===== config.mk =====
export PLATFORM = asap7
export DESIGN_NAME = port_b_pair_capture
export DESIGN_NICKNAME = d
export VERILOG_FILES = /design/src/rtl/port_b_pair_capture.sv
export SDC_FILE = /design/constraint.sdc
export NUM_CORES = 1
export LEC_CHECK = 0
export BUFFER_PORTS_ARGS = -buffer_cell BUFx2_ASAP7_75t_R
export CELL_PAD_IN_SITES_DETAIL_PLACEMENT = 0
export CELL_PAD_IN_SITES_GLOBAL_PLACEMENT = 1
export CORE_ASPECT_RATIO = 0.6
export CORE_MARGIN = 3
export CORE_UTILIZATION = 43
export CORNER = BC
export DETAILED_ROUTE_END_ITERATION = 16
export MAX_ROUTING_LAYER = M5
export PLACE_DENSITY = 0.81
export SYNTH_ARGS = -nofsm -noshare
export SYNTH_HDL_FRONTEND = slang
export SYNTH_SLANG_ARGS = --single-unit

===== constraint.sdc =====
# times in ps, capacitances in fF
create_clock -name clk -period 205 [get_ports clk]
set_input_delay 20.5 -clock clk [delete_from_list [all_inputs] [get_ports clk]]
set_output_delay 20.5 -clock clk [all_outputs]
set_load 5 [all_outputs]

===== src/rtl/port_b_pair_capture.sv =====
// port_b_pair_capture
// Assembles two-word records fetched over BRAM port B, routes the first boot
// record to the global parameter registers and queues every later record in a
// small first-word-fall-through FIFO. Sequence violations and dropped records
// are latched in sticky flags; nothing here ever back-pressures the fetcher.
module port_b_pair_capture #(
    parameter int DATA_W = 16,
    parameter int DEPTH  = 4
) (
    input  logic                     clk,
    input  logic                     rst,
    input  logic                     boot_mode,
    input  logic                     port_b_start_out,
    input  logic                     port_b_done,
    input  logic [DATA_W-1:0]        dout_b,
    output logic                     out_valid,
    input  logic                     out_ready,
    output logic [DATA_W-1:0]        out_w0,
    output logic [DATA_W-1:0]        out_w1,
    output logic [DATA_W-1:0]        param_a,
    output logic [DATA_W-1:0]        param_b,
    output logic                     params_loaded,
    output logic [$clog2(DEPTH):0]   fifo_count,
    output logic                     overflow,
    output logic                     proto_err
);

    localparam int AW = $clog2(DEPTH);
    localparam int CW = AW + 1;
    localparam logic [CW-1:0] FULL_CNT = CW'(DEPTH);

    typedef enum logic [1:0] {
        IDLE    = 2'd0,
        HAVE_W0 = 2'd1,
        HAVE_W1 = 2'd2
    } state_t;

    state_t state_q, state_d;

    // decoded FSM actions
    logic lat_w0, lat_w1, commit, perr;

    logic [DATA_W-1:0] w0_q, w1_q;
    logic [DATA_W-1:0] param_a_q, param_b_q;
    logic              params_loaded_q, overflow_q, proto_err_q;

    logic [2*DATA_W-1:0] mem_q [DEPTH];
    logic [AW-1:0]       wr_ptr_q, rd_ptr_q;
    logic [CW-1:0]       count_q;

    logic to_params, push_req, push_ok, pop, full, empty;

    // capture FSM state register
    always_ff @(posedge clk) begin
        if (rst) state_q <= IDLE;
        else     state_q <= state_d;
    end

    // capture FSM next-state: a start always restarts capture, even mid-record
    always_comb begin
        state_d = state_q;
        case (state_q)
            IDLE:    if (port_b_start_out) state_d = HAVE_W0;
            HAVE_W0: if (!port_b_start_out) state_d = HAVE_W1;
            HAVE_W1: state_d = port_b_start_out ? HAVE_W0 : IDLE;
            default: state_d = IDLE;
        endcase
    end

    // capture FSM actions: which word to latch, commit, and violation strobes
    always_comb begin
        lat_w0 = 1'b0;
        lat_w1 = 1'b0;
        commit = 1'b0;
        perr   = 1'b0;
        case (state_q)
            IDLE: begin
                lat_w0 = port_b_start_out;
                perr   = port_b_done;
            end
            HAVE_W0: begin
                if (port_b_start_out) begin
                    lat_w0 = 1'b1;
                    perr   = 1'b1;
                end else begin
                    lat_w1 = 1'b1;
                end
            end
            HAVE_W1: begin
                if (port_b_start_out) begin
                    // done alongside a new start still loses the old record
                    lat_w0 = 1'b1;
                    perr   = 1'b1;
                end else if (port_b_done) begin
                    commit = 1'b1;
                end else begin
                    perr   = 1'b1;
                end
            end
            default: ;
        endcase
    end

    // commit routing and FIFO handshake decode
    always_comb begin
        empty     = (count_q == '0);
        full      = (count_q == FULL_CNT);
        to_params = commit && boot_mode && !params_loaded_q;
        push_req  = commit && !to_params;
        pop       = !empty && out_ready;
        // a pop in the same cycle frees the slot a full FIFO needs
        push_ok   = push_req && (!full || pop);
    end

    // record assembly registers
    always_ff @(posedge clk) begin
        if (rst) begin
            w0_q <= '0;
            w1_q <= '0;
        end else begin
            if (lat_w0) w0_q <= dout_b;
            if (lat_w1) w1_q <= dout_b;
        end
    end

    // boot parameters and sticky status flags
    always_ff @(posedge clk) begin
        if (rst) begin
            param_a_q       <= '0;
            param_b_q       <= '0;
            params_loaded_q <= 1'b0;
            overflow_q      <= 1'b0;
            proto_err_q     <= 1'b0;
        end else begin
            if (to_params) begin
                param_a_q       <= w0_q;
                param_b_q       <= w1_q;
                params_loaded_q <= 1'b1;
            end
            if (push_req && !push_ok) overflow_q  <= 1'b1;
            if (perr)                 proto_err_q <= 1'b1;
        end
    end

    // FIFO storage, pointers and occupancy
    always_ff @(posedge clk) begin
        if (rst) begin
            for (int i = 0; i < DEPTH; i++) mem_q[i] <= '0;
            wr_ptr_q <= '0;
            rd_ptr_q <= '0;
            count_q  <= '0;
        end else begin
            if (push_ok) begin
                mem_q[wr_ptr_q] <= {w0_q, w1_q};
                wr_ptr_q        <= wr_ptr_q + AW'(1);
            end
            if (pop) rd_ptr_q <= rd_ptr_q + AW'(1);
            case ({push_ok, pop})
                2'b10:   count_q <= count_q + CW'(1);
                2'b01:   count_q <= count_q - CW'(1);
                default: count_q <= count_q;
            endcase
        end
    end

    assign out_valid     = !empty;
    assign out_w0        = mem_q[rd_ptr_q][2*DATA_W-1:DATA_W];
    assign out_w1        = mem_q[rd_ptr_q][DATA_W-1:0];
    assign param_a       = param_a_q;
    assign param_b       = param_b_q;
    assign params_loaded = params_loaded_q;
    assign fifo_count    = count_q;
    assign overflow      = overflow_q;
    assign proto_err     = proto_err_q;

endmodule


After elaboration in Yosys (flattened, before gate mapping). Memory sizes are Yosys's and may differ from the RTL's. A register that Yosys moved wholly into a read port is not among the register bits. Cells that the tools add are included.

$add $sub $neg: 4. Equality and inequality tests: 7. Muxes and demuxes: 25. Reduce and logical (&&, ||, !) cells: 18.

Operators by type and width (count): 32-bit two-way mux (1); 32-bit OR reduction (1); 1-bit two-way mux (15); 2-bit two-way mux (5); 1-bit logical AND (6); 2-bit one-hot mux with 3 select lines (1); 3-bit one-hot mux with 2 select lines (1); 1-bit logical NOT (5); 2-bit by 1-bit adder with 2-bit output (second input constant) (2); 2-bit by 1-bit == test with 1-bit output (second input constant) (2); 2-bit == test (second input constant) (2); 2-bit inequality test (second input constant) (2); 3-bit by 1-bit adder with 3-bit output (second input constant) (1); 3-bit == test (second input constant) (1); 3-bit logical NOT (1); 1-bit one-hot mux with 3 select lines (1); 3-bit by 1-bit subtractor with 3-bit output (second input constant) (1); 2-bit logical NOT (1); 1-bit one-hot mux with 2 select lines (1); 2-bit AND reduction (1); 2-bit nonzero test (1); 2-bit OR reduction (1); 1-bit logical OR (1).

Bits in registers: 76. RAM bits: 128. Input bits: 22. Output and inout port bits: 71. Word-level logic and storage cells: 66. Memories: 1.

Memories: mem_q (depth 4, width 32, read ports 1, clocked after Yosys merged registers in 1, wr ports 4, RTL line 47) `logic [2*DATA_W-1:0] mem_q [DEPTH];`.

Depth between registers and ports, before layout. Gate-level depths: netlist of the first run.

Word-level depth: 13. Depth in mapped cells: 9. Mapped depth without buffers: 5.

Worst setup path after synthesis of the first run. Ideal clock, no wire load.

Path type: reg2reg. Start: register params_loaded_q (netlist: params_loaded). End: memory mem_q[0][22] (netlist bit). Library setup time: 14.6 ps. Arrival: 186.4 ps. Data required time: 190.4 ps. Path slack: 4.0 ps. Cell stages (with the launch flop): 9. Buffers on the path: 3. Clock period less this slack: 201.0 ps. Path through: DFFHQNx1 -> NAND2x1 -> AND5x2 -> NAND2x2 -> BUFx6f -> OR4x1 -> BUFx3 -> BUFx12f -> OAI21x1.

RTL lines: from (decl) (RTL line 45) `logic params_loaded_q, overflow_q, proto_err_q;`; from (signal assigned) (RTL line 131) `params_loaded_q <= 1'b0;`; from (signal assigned) (RTL line 138) `params_loaded_q <= 1'b1;`; to (decl) (RTL line 47).

==> results.json, run 1 <==
{
  "num_vias": 8951,
  "worstSkewPairLatency_ps": 62,
  "synthCells": 953,
  "final_util_pct": 50.0,
  "grt_pass1_vias": 7690,
  "yosys.cell_types.count": 37,
  "fp.dieW_um": 28.6,
  "worst_pin_slew_ps": 121,
  "dp_slack_ps": 9.27,
  "syn_area_sq_um": 132,
  "grt_use_total_pct": 8.23,
  "cts-htree-levels": 1,
  "clockBufferDepth": 3,
  "r2r-start": "fifo_count[0]",
  "cts_tree": "built",
  "hpwlAfterDp_um": 2080,
  "slowest_stage": "DFFHQNx3",
  "coreArea_sq_um": 299,
  "violations": "setup timing",
  "yosys_warnings": 1,
  "cp-endpoint": "out_w1[8]",
  "drive_gt1_share_pct": 32.8,
  "status": "finished with violations",
  "syn_nets": 975,
  "slew_viol_final": 0,
  "ant_nets": 0,
  "crit_path_start_kind": "register",
  "synth_area_per_cell_sq_um": 0.139,
  "drcViolationCount": 0,
  "final_common_cell": "DFFHQNx1",
  "reg2reg_slack_ps": -20,
  "placementRows": 49,
  "r2r_cells": 8,
  "cp.arrival_ps": 224,
  "n_antenna_cell": 0,
  "fin_ws_ps": -39.1,
  "drt_iter0_drc": 356,
  "port_buffers": 92,
  "relSlewSlack_pct": 62.2,
  "finalSetupViolCount": 125,
  "grt-ovfl-total": 0,
  "ios": 93,
  "hold_viol": 0,
  "die_y_um": 19.6,
  "endpoint_kind": "output pin",
  "grt_setup_unrepaired": "true",
  "maxCapViolCount": 0,
  "fin_crit_ps": 244,
  "grt_max_degree": 71,
  "period_share_pct": 119,
  "max_freq_mhz": 4100,
  "place.gp.congestion": 0.577,
  "crit_fanout": 12,
  "placed_cell_area_sq_um": 135,
  "cts_root_buf": "BUFx8",
  "start_util_pct": 44.2,
  "p_leak_nw": 103,
  "numClockSinks": 206,
  "grt_pass1_wl_um": 4590,
  "min_path_type": "in2reg",
  "synth.yosys.seq_area_share_pct": 45.5,
  "wirelength_um": 3200,
  "clock_skew_ps": 7.10,
  "required_ps": 185,
  "crit_top_cell": "BUFx6f",
  "numCtsBuffers": 12,
  "layout_common_cells": "DFFHQNx1 (205), INVx1 (108), NAND2x1 (104), OA211x2 (96), BUFx2 (95)",
  "area.growth.synth_to_final_pct": 13.0,
  "ir_drop_v": 0.00963,
  "final_nets": 1077,
  "drt-vias-per-instance": 7.73,
  "reg2reg_to": "mem_q[0][7]",
  "tns_ps": -2037,
  "ys_seq_elements": 206,
  "drt-wirelength-per-cell_um": 2.76,
  "fin_area_sq_um": 149,
  "path_clk_slew_ps": 19,
  "critical_path.max_stage_delay_ps": 57,
  "crit_chain": "BUFx6f, BUFx6f, OA211x2, AO21x1, BUFx3",
  "criticalPathCategory": "reg2out",
  "first_pass_iters": 4,
  "power_density_nw_per_um2": 19500,
  "floorplan.die_area_sq_um": 560
}
## cell families after synthesis
family	synth area share (%)
buffers and inverters	12.3
flip-flops	45.5
XOR/XNOR	0.121
AND/OR/NAND/NOR	15.0
AO/OA/AOI/OAI	27.1
## power breakdown
group / internal (mW) / switching [mW]
combinational: 0.0746 / 0.0824
clock: 0.617 / 0.547
sequential: 1.53 / 0.0534
total: 2.23 / 0.683
## synthesized netlist by cell type (all sizes together)
cell type  number  area share, %
DFFHQN        206             45
BUF           116            8.5
INV           112            3.8
NAND2         105            7.0
OA211          96            8.5
OAI22          90            9.9
AO21           70            4.6
OR3            44            2.9
NOR2           36            2.4
OAI21          34            3.0
AND3            7           0.47
OR5             7           0.62
OA21            6           0.46
AND2            5           0.33
OR4             4           0.32
AND5            3           0.40
AND4            2           0.17
AOI21           2           0.18
NOR3            2           0.24
OR2             2           0.20
AO221           1           0.11
AOI211          1           0.13
AOI221          1           0.15
XNOR2           1           0.12
## cell type report
cell class	count	area (sq um)
repair buffers	203	19.9
flip-flops and latches	206	60.1
fillers	1443	149
clock buffers	18	4.51
clock inverters	1	0.408
well taps	98	2.86
multi-input cells	520	56.4
inverters	112	5.03
## worst max-delay path, delay by kind of cell (launching register included)
| kind | cells | cell delay [ps] |
|---|---|---|
| flip-flops | 1 | 57 |
| AO/OA/AOI/OAI | 2 | 41 |
| buffers and inverters | 3 | 59 |
## flip-flops by register name (all words and copies together), names as in the netlist, named ones only
register	cells
param_a	16
wr_ptr_q	2
overflow	1
mem_q	128
state_q	2
proto_err	1
rd_ptr_q	2
w1_q	16
params_loaded	1
fifo_count	3
w0_q	16
param_b	16
## through the flow
step	power, mW	hold slack [ps]	std cells
after floorplan	1.75	31.2	953
after global placement	1.76	35.5	1065
after detailed placement	1.76	35.5	1065
after CTS	2.89	2.05	1128
after global routing	2.96	2.70	1158
final	2.91	1.64	1158
## repair_timing
item,in CTS,in global routing
setup buffers,3,16
hold endpoints to repair,41,0
cloned,6,14
hold buffers,35,0
pin swaps,0,79
gates resized for setup,53,47
setup endpoints to repair,33,111
## layer usage
layer	routed length [um]	global-route usage (%)	vias up
M1	-	-	3426
M2	1400	16.4	4936
M3	1380	11.1	517
M4	344	2.49	72
M5	71	0.857	0
M6	0	-	0
M7	0	-	-
## worst min path at each step
stage | start | endpoint | cells after the start
floorplan | rst | wr_ptr_q[1] | 2
global placement | mem_q[3][21] | mem_q[3][21] | 1
detailed placement | mem_q[3][26] | mem_q[3][26] | 1
CTS | port_b_done | proto_err | 4
global route | dout_b[0] | w0_q[0] | 4
finish | dout_b[14] | w0_q[14] | 4
Note: power is estimated with default switching activity, not from simulation.
==> run 2, diff against run 1 <==
- clock period: 205 -> 200 ps (I/O delays scaled with it)
==> results.json, run 2 (synthesized netlist as in run 1, its figures left out) <==
{
  "status": "finished with violations",
  "violations": "setup timing",
  "route.m4.wl_um": 331,
  "maxCapViolCount": 0,
  "drt-wirelength-per-cell_um": 2.69,
  "grt_pass1_vias": 7712,
  "tns_ps": -1483,
  "drt-vias-per-instance": 7.75,
  "placementRows": 49,
  "hpwlAfterDp_um": 2090,
  "fin_ws_ps": -48.2,
  "p_sw_mw": 0.698,
  "cts-htree-levels": 1,
  "seq_power_share_pct": 54.5,
  "hold_viol": 0,
  "cts_tree": "built",
  "cp.arrival_ps": 228,
  "numCtsBuffers": 12,
  "endpoint_kind": "output pin",
  "max_freq_mhz": 4030,
  "grt_pass1_wl_um": 4530,
  "wl_m3_um": 1360,
  "floorplan.die_area_sq_um": 560,
  "path_clk_slew_ps": 15,
  "num_vias": 8949,
  "fillCellCount": 1445,
  "final_nets": 1074,
  "ir_drop_v": 0.00696,
  "crit_fanout": 16,
  "largest_reg_flops": 128,
  "min_from": "dout_b[2]",
  "multi_input_area_sq_um": 56.5,
  "n_antenna_cell": 0,
  "relSlewSlack_pct": 64.6,
  "finalSetupViolCount": 72,
  "area.growth.synth_to_final_pct": 12.6,
  "grt-ovfl-total": 0,
  "regMostFlops": "mem_q",
  "reg2reg_to": "mem_q[0][2]",
  "numClockSinks": 206,
  "port_buffers": 92,
  "reg2reg_slack_ps": -9,
  "drive_gt1_share_pct": 33.0,
  "ff_latch_area_sq_um": 60.1,
  "fin_crit_ps": 248,
  "slew_viol_final": 0,
  "dp_cells": 1073,
  "min_path_type": "in2reg",
  "crit_path_start_kind": "register",
  "wirelength_um": 3110,
  "clockBufferDepth": 3,
  "p_leak_nw": 104,
  "layout_common_cells": "DFFHQNx1 (205), INVx1 (108), NAND2x1 (102), OA211x2 (96), BUFx2 (96)",
  "stdcell_count": 1155,
  "final_common_cell": "DFFHQNx1",
  "ant_nets": 0,
  "worstSkewPairLatency_ps": 61,
  "r2r-start": "state_q[1]",
  "period_share_pct": 124,
  "coreArea_sq_um": 299,
  "grt_max_degree": 71,
  "ios": 93,
  "wl_m2_um": 1360,
  "sw_frac_of_total_pct": 23.4,
  "power.total_mw": 2.98,
  "first_pass_iters": 4,
  "power_density_nw_per_um2": 20100,
  "p_int_mw": 2.29,
  "required_ps": 180,
  "start_util_pct": 44.2,
  "place.gp.congestion": 0.578,
  "r2r_cells": 7,
  "criticalPathCategory": "reg2out",
  "combPwrFrac_pct": 5.0,
  "hold_depth": 4,
  "grt_setup_unrepaired": "true",
  "drcViolationCount": 0,
  "worst_pin_slew_ps": 113,
  "hold_end": "w1_q[2]",
  "clock_skew_ps": 5.94,
  "cts_root_buf": "BUFx8",
  "fp.dieW_um": 28.6,
  "clkPwrFrac_pct": 40.5,
  "die_y_um": 19.6,
  "drt_iter0_drc": 269,
  "grt_use_total_pct": 8.11
}
run 2: final cells by class:
type | count | area share (%)
multi-input cells | 519 | 37.9
inverters | 112 | 3.38
flip-flops and latches | 206 | 40.4
clock buffers | 18 | 3.08
well taps | 98 | 1.92
clock inverters | 1 | 0.147
repair buffers | 201 | 13.1
run 2: layer usage:
layer	up-vias	share of wire (%)	track usage [%]
M7	-	0	-
M6	0	0	-
M5	0	2.0	0.772
M4	78	11	2.15
M3	528	44	11.2
M2	4924	44	16.1
M1	3419	-	-
run 2: critical path, cell delays in order (launching register included):
cell and delay [ps]:
DFFHQNx3 55, BUFx12f 20, BUFx12f 16, NAND2x1 7, OA211x2 26, AO21x1 16, BUFx3 17
run 2: repair_timing:
| item | 4_1_cts | 5_1_grt |
|---|---|---|
| endpoints found under the hold margin | 43 | 0 |
| gates resized for setup | 60 | 35 |
| hold buffers | 35 | 0 |
| pin swaps | 4 | 22 |
| setup endpoints to repair | 34 | 111 |
| cloned | 6 | 7 |
| setup buffers | 7 | 8 |
run 2: metrics by stage:
stage / hold WS, ps / setup slack (ps) / area [sq um] / utilization, %
floorplan: 30.7 / 0.0769 / 132 / -
global placement: 35.6 / 9.84 / 136 / 45.5
detailed placement: 35.4 / 7.09 / 136 / 45.5
CTS: 1.77 / -45.2 / 146 / 48.9
global route: 2.33 / -52.4 / 149 / 49.8
finish: 3.02 / -48.2 / 149 / 49.8
run 2: power by group through the flow:
| stage | combinational [mW] | sequential [mW] | clock [mW] |
|---|---|---|---|
| after global placement | 0.126 | 1.68 | 0 |
| final | 0.149 | 1.63 | 1.21 |
| after floorplan | 0.161 | 1.63 | 0 |
| after CTS | 0.143 | 1.63 | 1.21 |
| after detailed placement | 0.127 | 1.68 | 0 |
| after global routing | 0.155 | 1.63 | 1.25 |
run 2: worst max path at each step:
stage | startpoint | end | slack, ps | cells after the start
2_1_floorplan | params_loaded | mem_q[0][22] | 0.08 | 8
3_3_place_gp | params_loaded | mem_q[1][11] | 10 | 6
3_5_place_dp | params_loaded | mem_q[1][11] | 7 | 6
4_1_cts | register | out_w0[14] | -45 | 7
5_1_grt | register | out_w0[4] | -52 | 6
6_report | register | out_w1[7] | -48 | 6
==> run 3, diff against run 2 <==
- CORE_UTILIZATION: 43 -> 40
- PLACE_DENSITY: 0.81 -> 0.77
==> results.json, run 3 (synthesized netlist as in run 1, its figures left out) <==
{
  "fillCellCount": 1553,
  "placementRows": 51,
  "min_path_type": "in2reg",
  "coreArea_sq_um": 323,
  "cts_tree": "built",
  "hold_depth": 4,
  "dp_slack_ps": 6.18,
  "cts-htree-levels": 1,
  "start_util_pct": 40.9,
  "r2r_cells": 7,
  "reg2reg_slack_ps": -8,
  "crit_chain": "BUFx12f, BUFx12f, BUFx4f, OA211x2, AO21x1, BUFx3",
  "clock_skew_ps": 7.03,
  "hold_viol": 0,
  "criticalPathCategory": "reg2out",
  "layout_common_cells": "DFFHQNx1 (205), INVx1 (108), NAND2x1 (100), BUFx2 (97), OA211x2 (96)",
  "ios": 93,
  "r2r-start": "fifo_count[1]",
  "fin_crit_ps": 250,
  "path_clk_slew_ps": 18,
  "path_delay_family": "buffers and inverters",
  "max_freq_mhz": 4000,
  "min_from": "dout_b[15]",
  "first_pass_iters": 4,
  "slowest_stage": "DFFHQNx3",
  "final_util_pct": 47.2,
  "crit_top_cell": "BUFx12f",
  "reg2reg_to": "mem_q[0][4]",
  "crit_fanout": 6,
  "ir_drop_v": 0.00820,
  "cts_root_buf": "BUFx8",
  "required_ps": 180,
  "drt-wirelength-per-cell_um": 2.71,
  "path_buf_inv": 4,
  "period_share_pct": 125,
  "hold_end": "w0_q[15]",
  "crit_path_start_kind": "register",
  "power_density_nw_per_um2": 19300,
  "grt-ovfl-total": 0,
  "grt_use_total_pct": 7.86,
  "clockBufferDepth": 3,
  "ant_nets": 0,
  "drt_iter0_drc": 249,
  "regMostFlops": "mem_q",
  "grt_pass1_vias": 7812,
  "fin_area_sq_um": 152,
  "endpoint_kind": "output pin",
  "hpwlAfterDp_um": 2110,
  "grt_max_degree": 71,
  "worstSkewPairLatency_ps": 62,
  "cp.arrival_ps": 230,
  "status": "finished with violations",
  "worst_pin_slew_ps": 101,
  "placed_cell_area_sq_um": 137,
  "power.total_mw": 2.94,
  "slew_viol_final": 0,
  "final_nets": 1094,
  "area.growth.synth_to_final_pct": 15.3,
  "drt-vias-per-instance": 7.64,
  "die_y_um": 20.1,
  "wirelength_um": 3200,
  "numClockSinks": 206,
  "drive_gt1_share_pct": 34.7,
  "maxCapViolCount": 0,
  "finalSetupViolCount": 76,
  "largest_reg_flops": 128,
  "grt_setup_unrepaired": "true",
  "drcViolationCount": 0,
  "fin_ws_ps": -49.7,
  "numCtsBuffers": 12,
  "n_antenna_cell": 0,
  "relSlewSlack_pct": 68.3,
  "path_depth": 6,
  "grt_pass1_wl_um": 4620,
  "critical_path.max_stage_delay_ps": 54,
  "p_leak_nw": 112,
  "port_buffers": 92,
  "final_common_cell": "DFFHQNx1",
  "num_vias": 9016,
  "fp.dieW_um": 29.5,
  "place.gp.congestion": 0.582,
  "floorplan.die_area_sq_um": 592,
  "violations": "setup timing",
  "hold_slack_ps": 1.69
}
==> run 3: routing by layer <==
metal  wire, um  part of all wire [%]  global-route usage [%]  vias to the layer above
M1            -                     -                       -                     3460
M2         1430                    45                    16.0                     4992
M3         1380                    43                    10.6                      486
M4          319                    10                    2.01                       78
M5           73                   2.3                   0.859                        0
M6            0                     0                       -                        0
M7            0                     0                       -                        -
==> run 3: worst register-to-register path, stage by stage (launching register included) <==
cell and delay (ps):
DFFHQNx1 49, INVx5 8, OR4x2 38, BUFx3 18, AND5x2 26, BUFx6f 21, OR3x1 28, OAI21x1 6
==> run 3: how the worst max path moves through the flow <==
stage and endpoint:
2_1_floorplan mem_q[0][22], 3_3_place_gp mem_q[0][30], 3_5_place_dp mem_q[0][30], 4_1_cts out_w1[15]
5_1_grt out_w1[6], 6_report out_w1[6]
==> run 3: repair_timing <==
item,4_1_cts,5_1_grt
gates cloned,5,11
endpoints found under the hold margin,36,1
setup buffers,5,19
hold buffers,35,1
pin swaps,10,42
endpoints found under the setup margin,33,104
gates resized for setup,47,52
==> run 3: layout make-up <==
class	instances	area (sq um)	area share, %
flip-flops and latches	206	60.1	39.4
clock buffers	17	4.23	2.77
inverters	112	5.03	3.30
clock inverters	3	0.365	0.239
well taps	102	2.97	1.95
multi-input cells	519	56.6	37.1
repair buffers	221	23.1	15.1
==> run 3: per-stage QoR <==
stage / setup TNS [ps] / std cells
floorplan: 0 / 953
global placement: 0 / 1084
detailed placement: 0 / 1084
CTS: -1435 / 1149
global route: -2130 / 1180
finish: -1630 / 1180
==> run 3: power by group <==
group	switching (mW)	total (mW)	internal (mW)	leakage (nW)
sequential	0.0511	1.62	1.57	34.0
clock	0.574	1.17	0.597	4.43
combinational	0.0831	0.150	0.0666	73.3
total	0.708	2.94	2.23	112
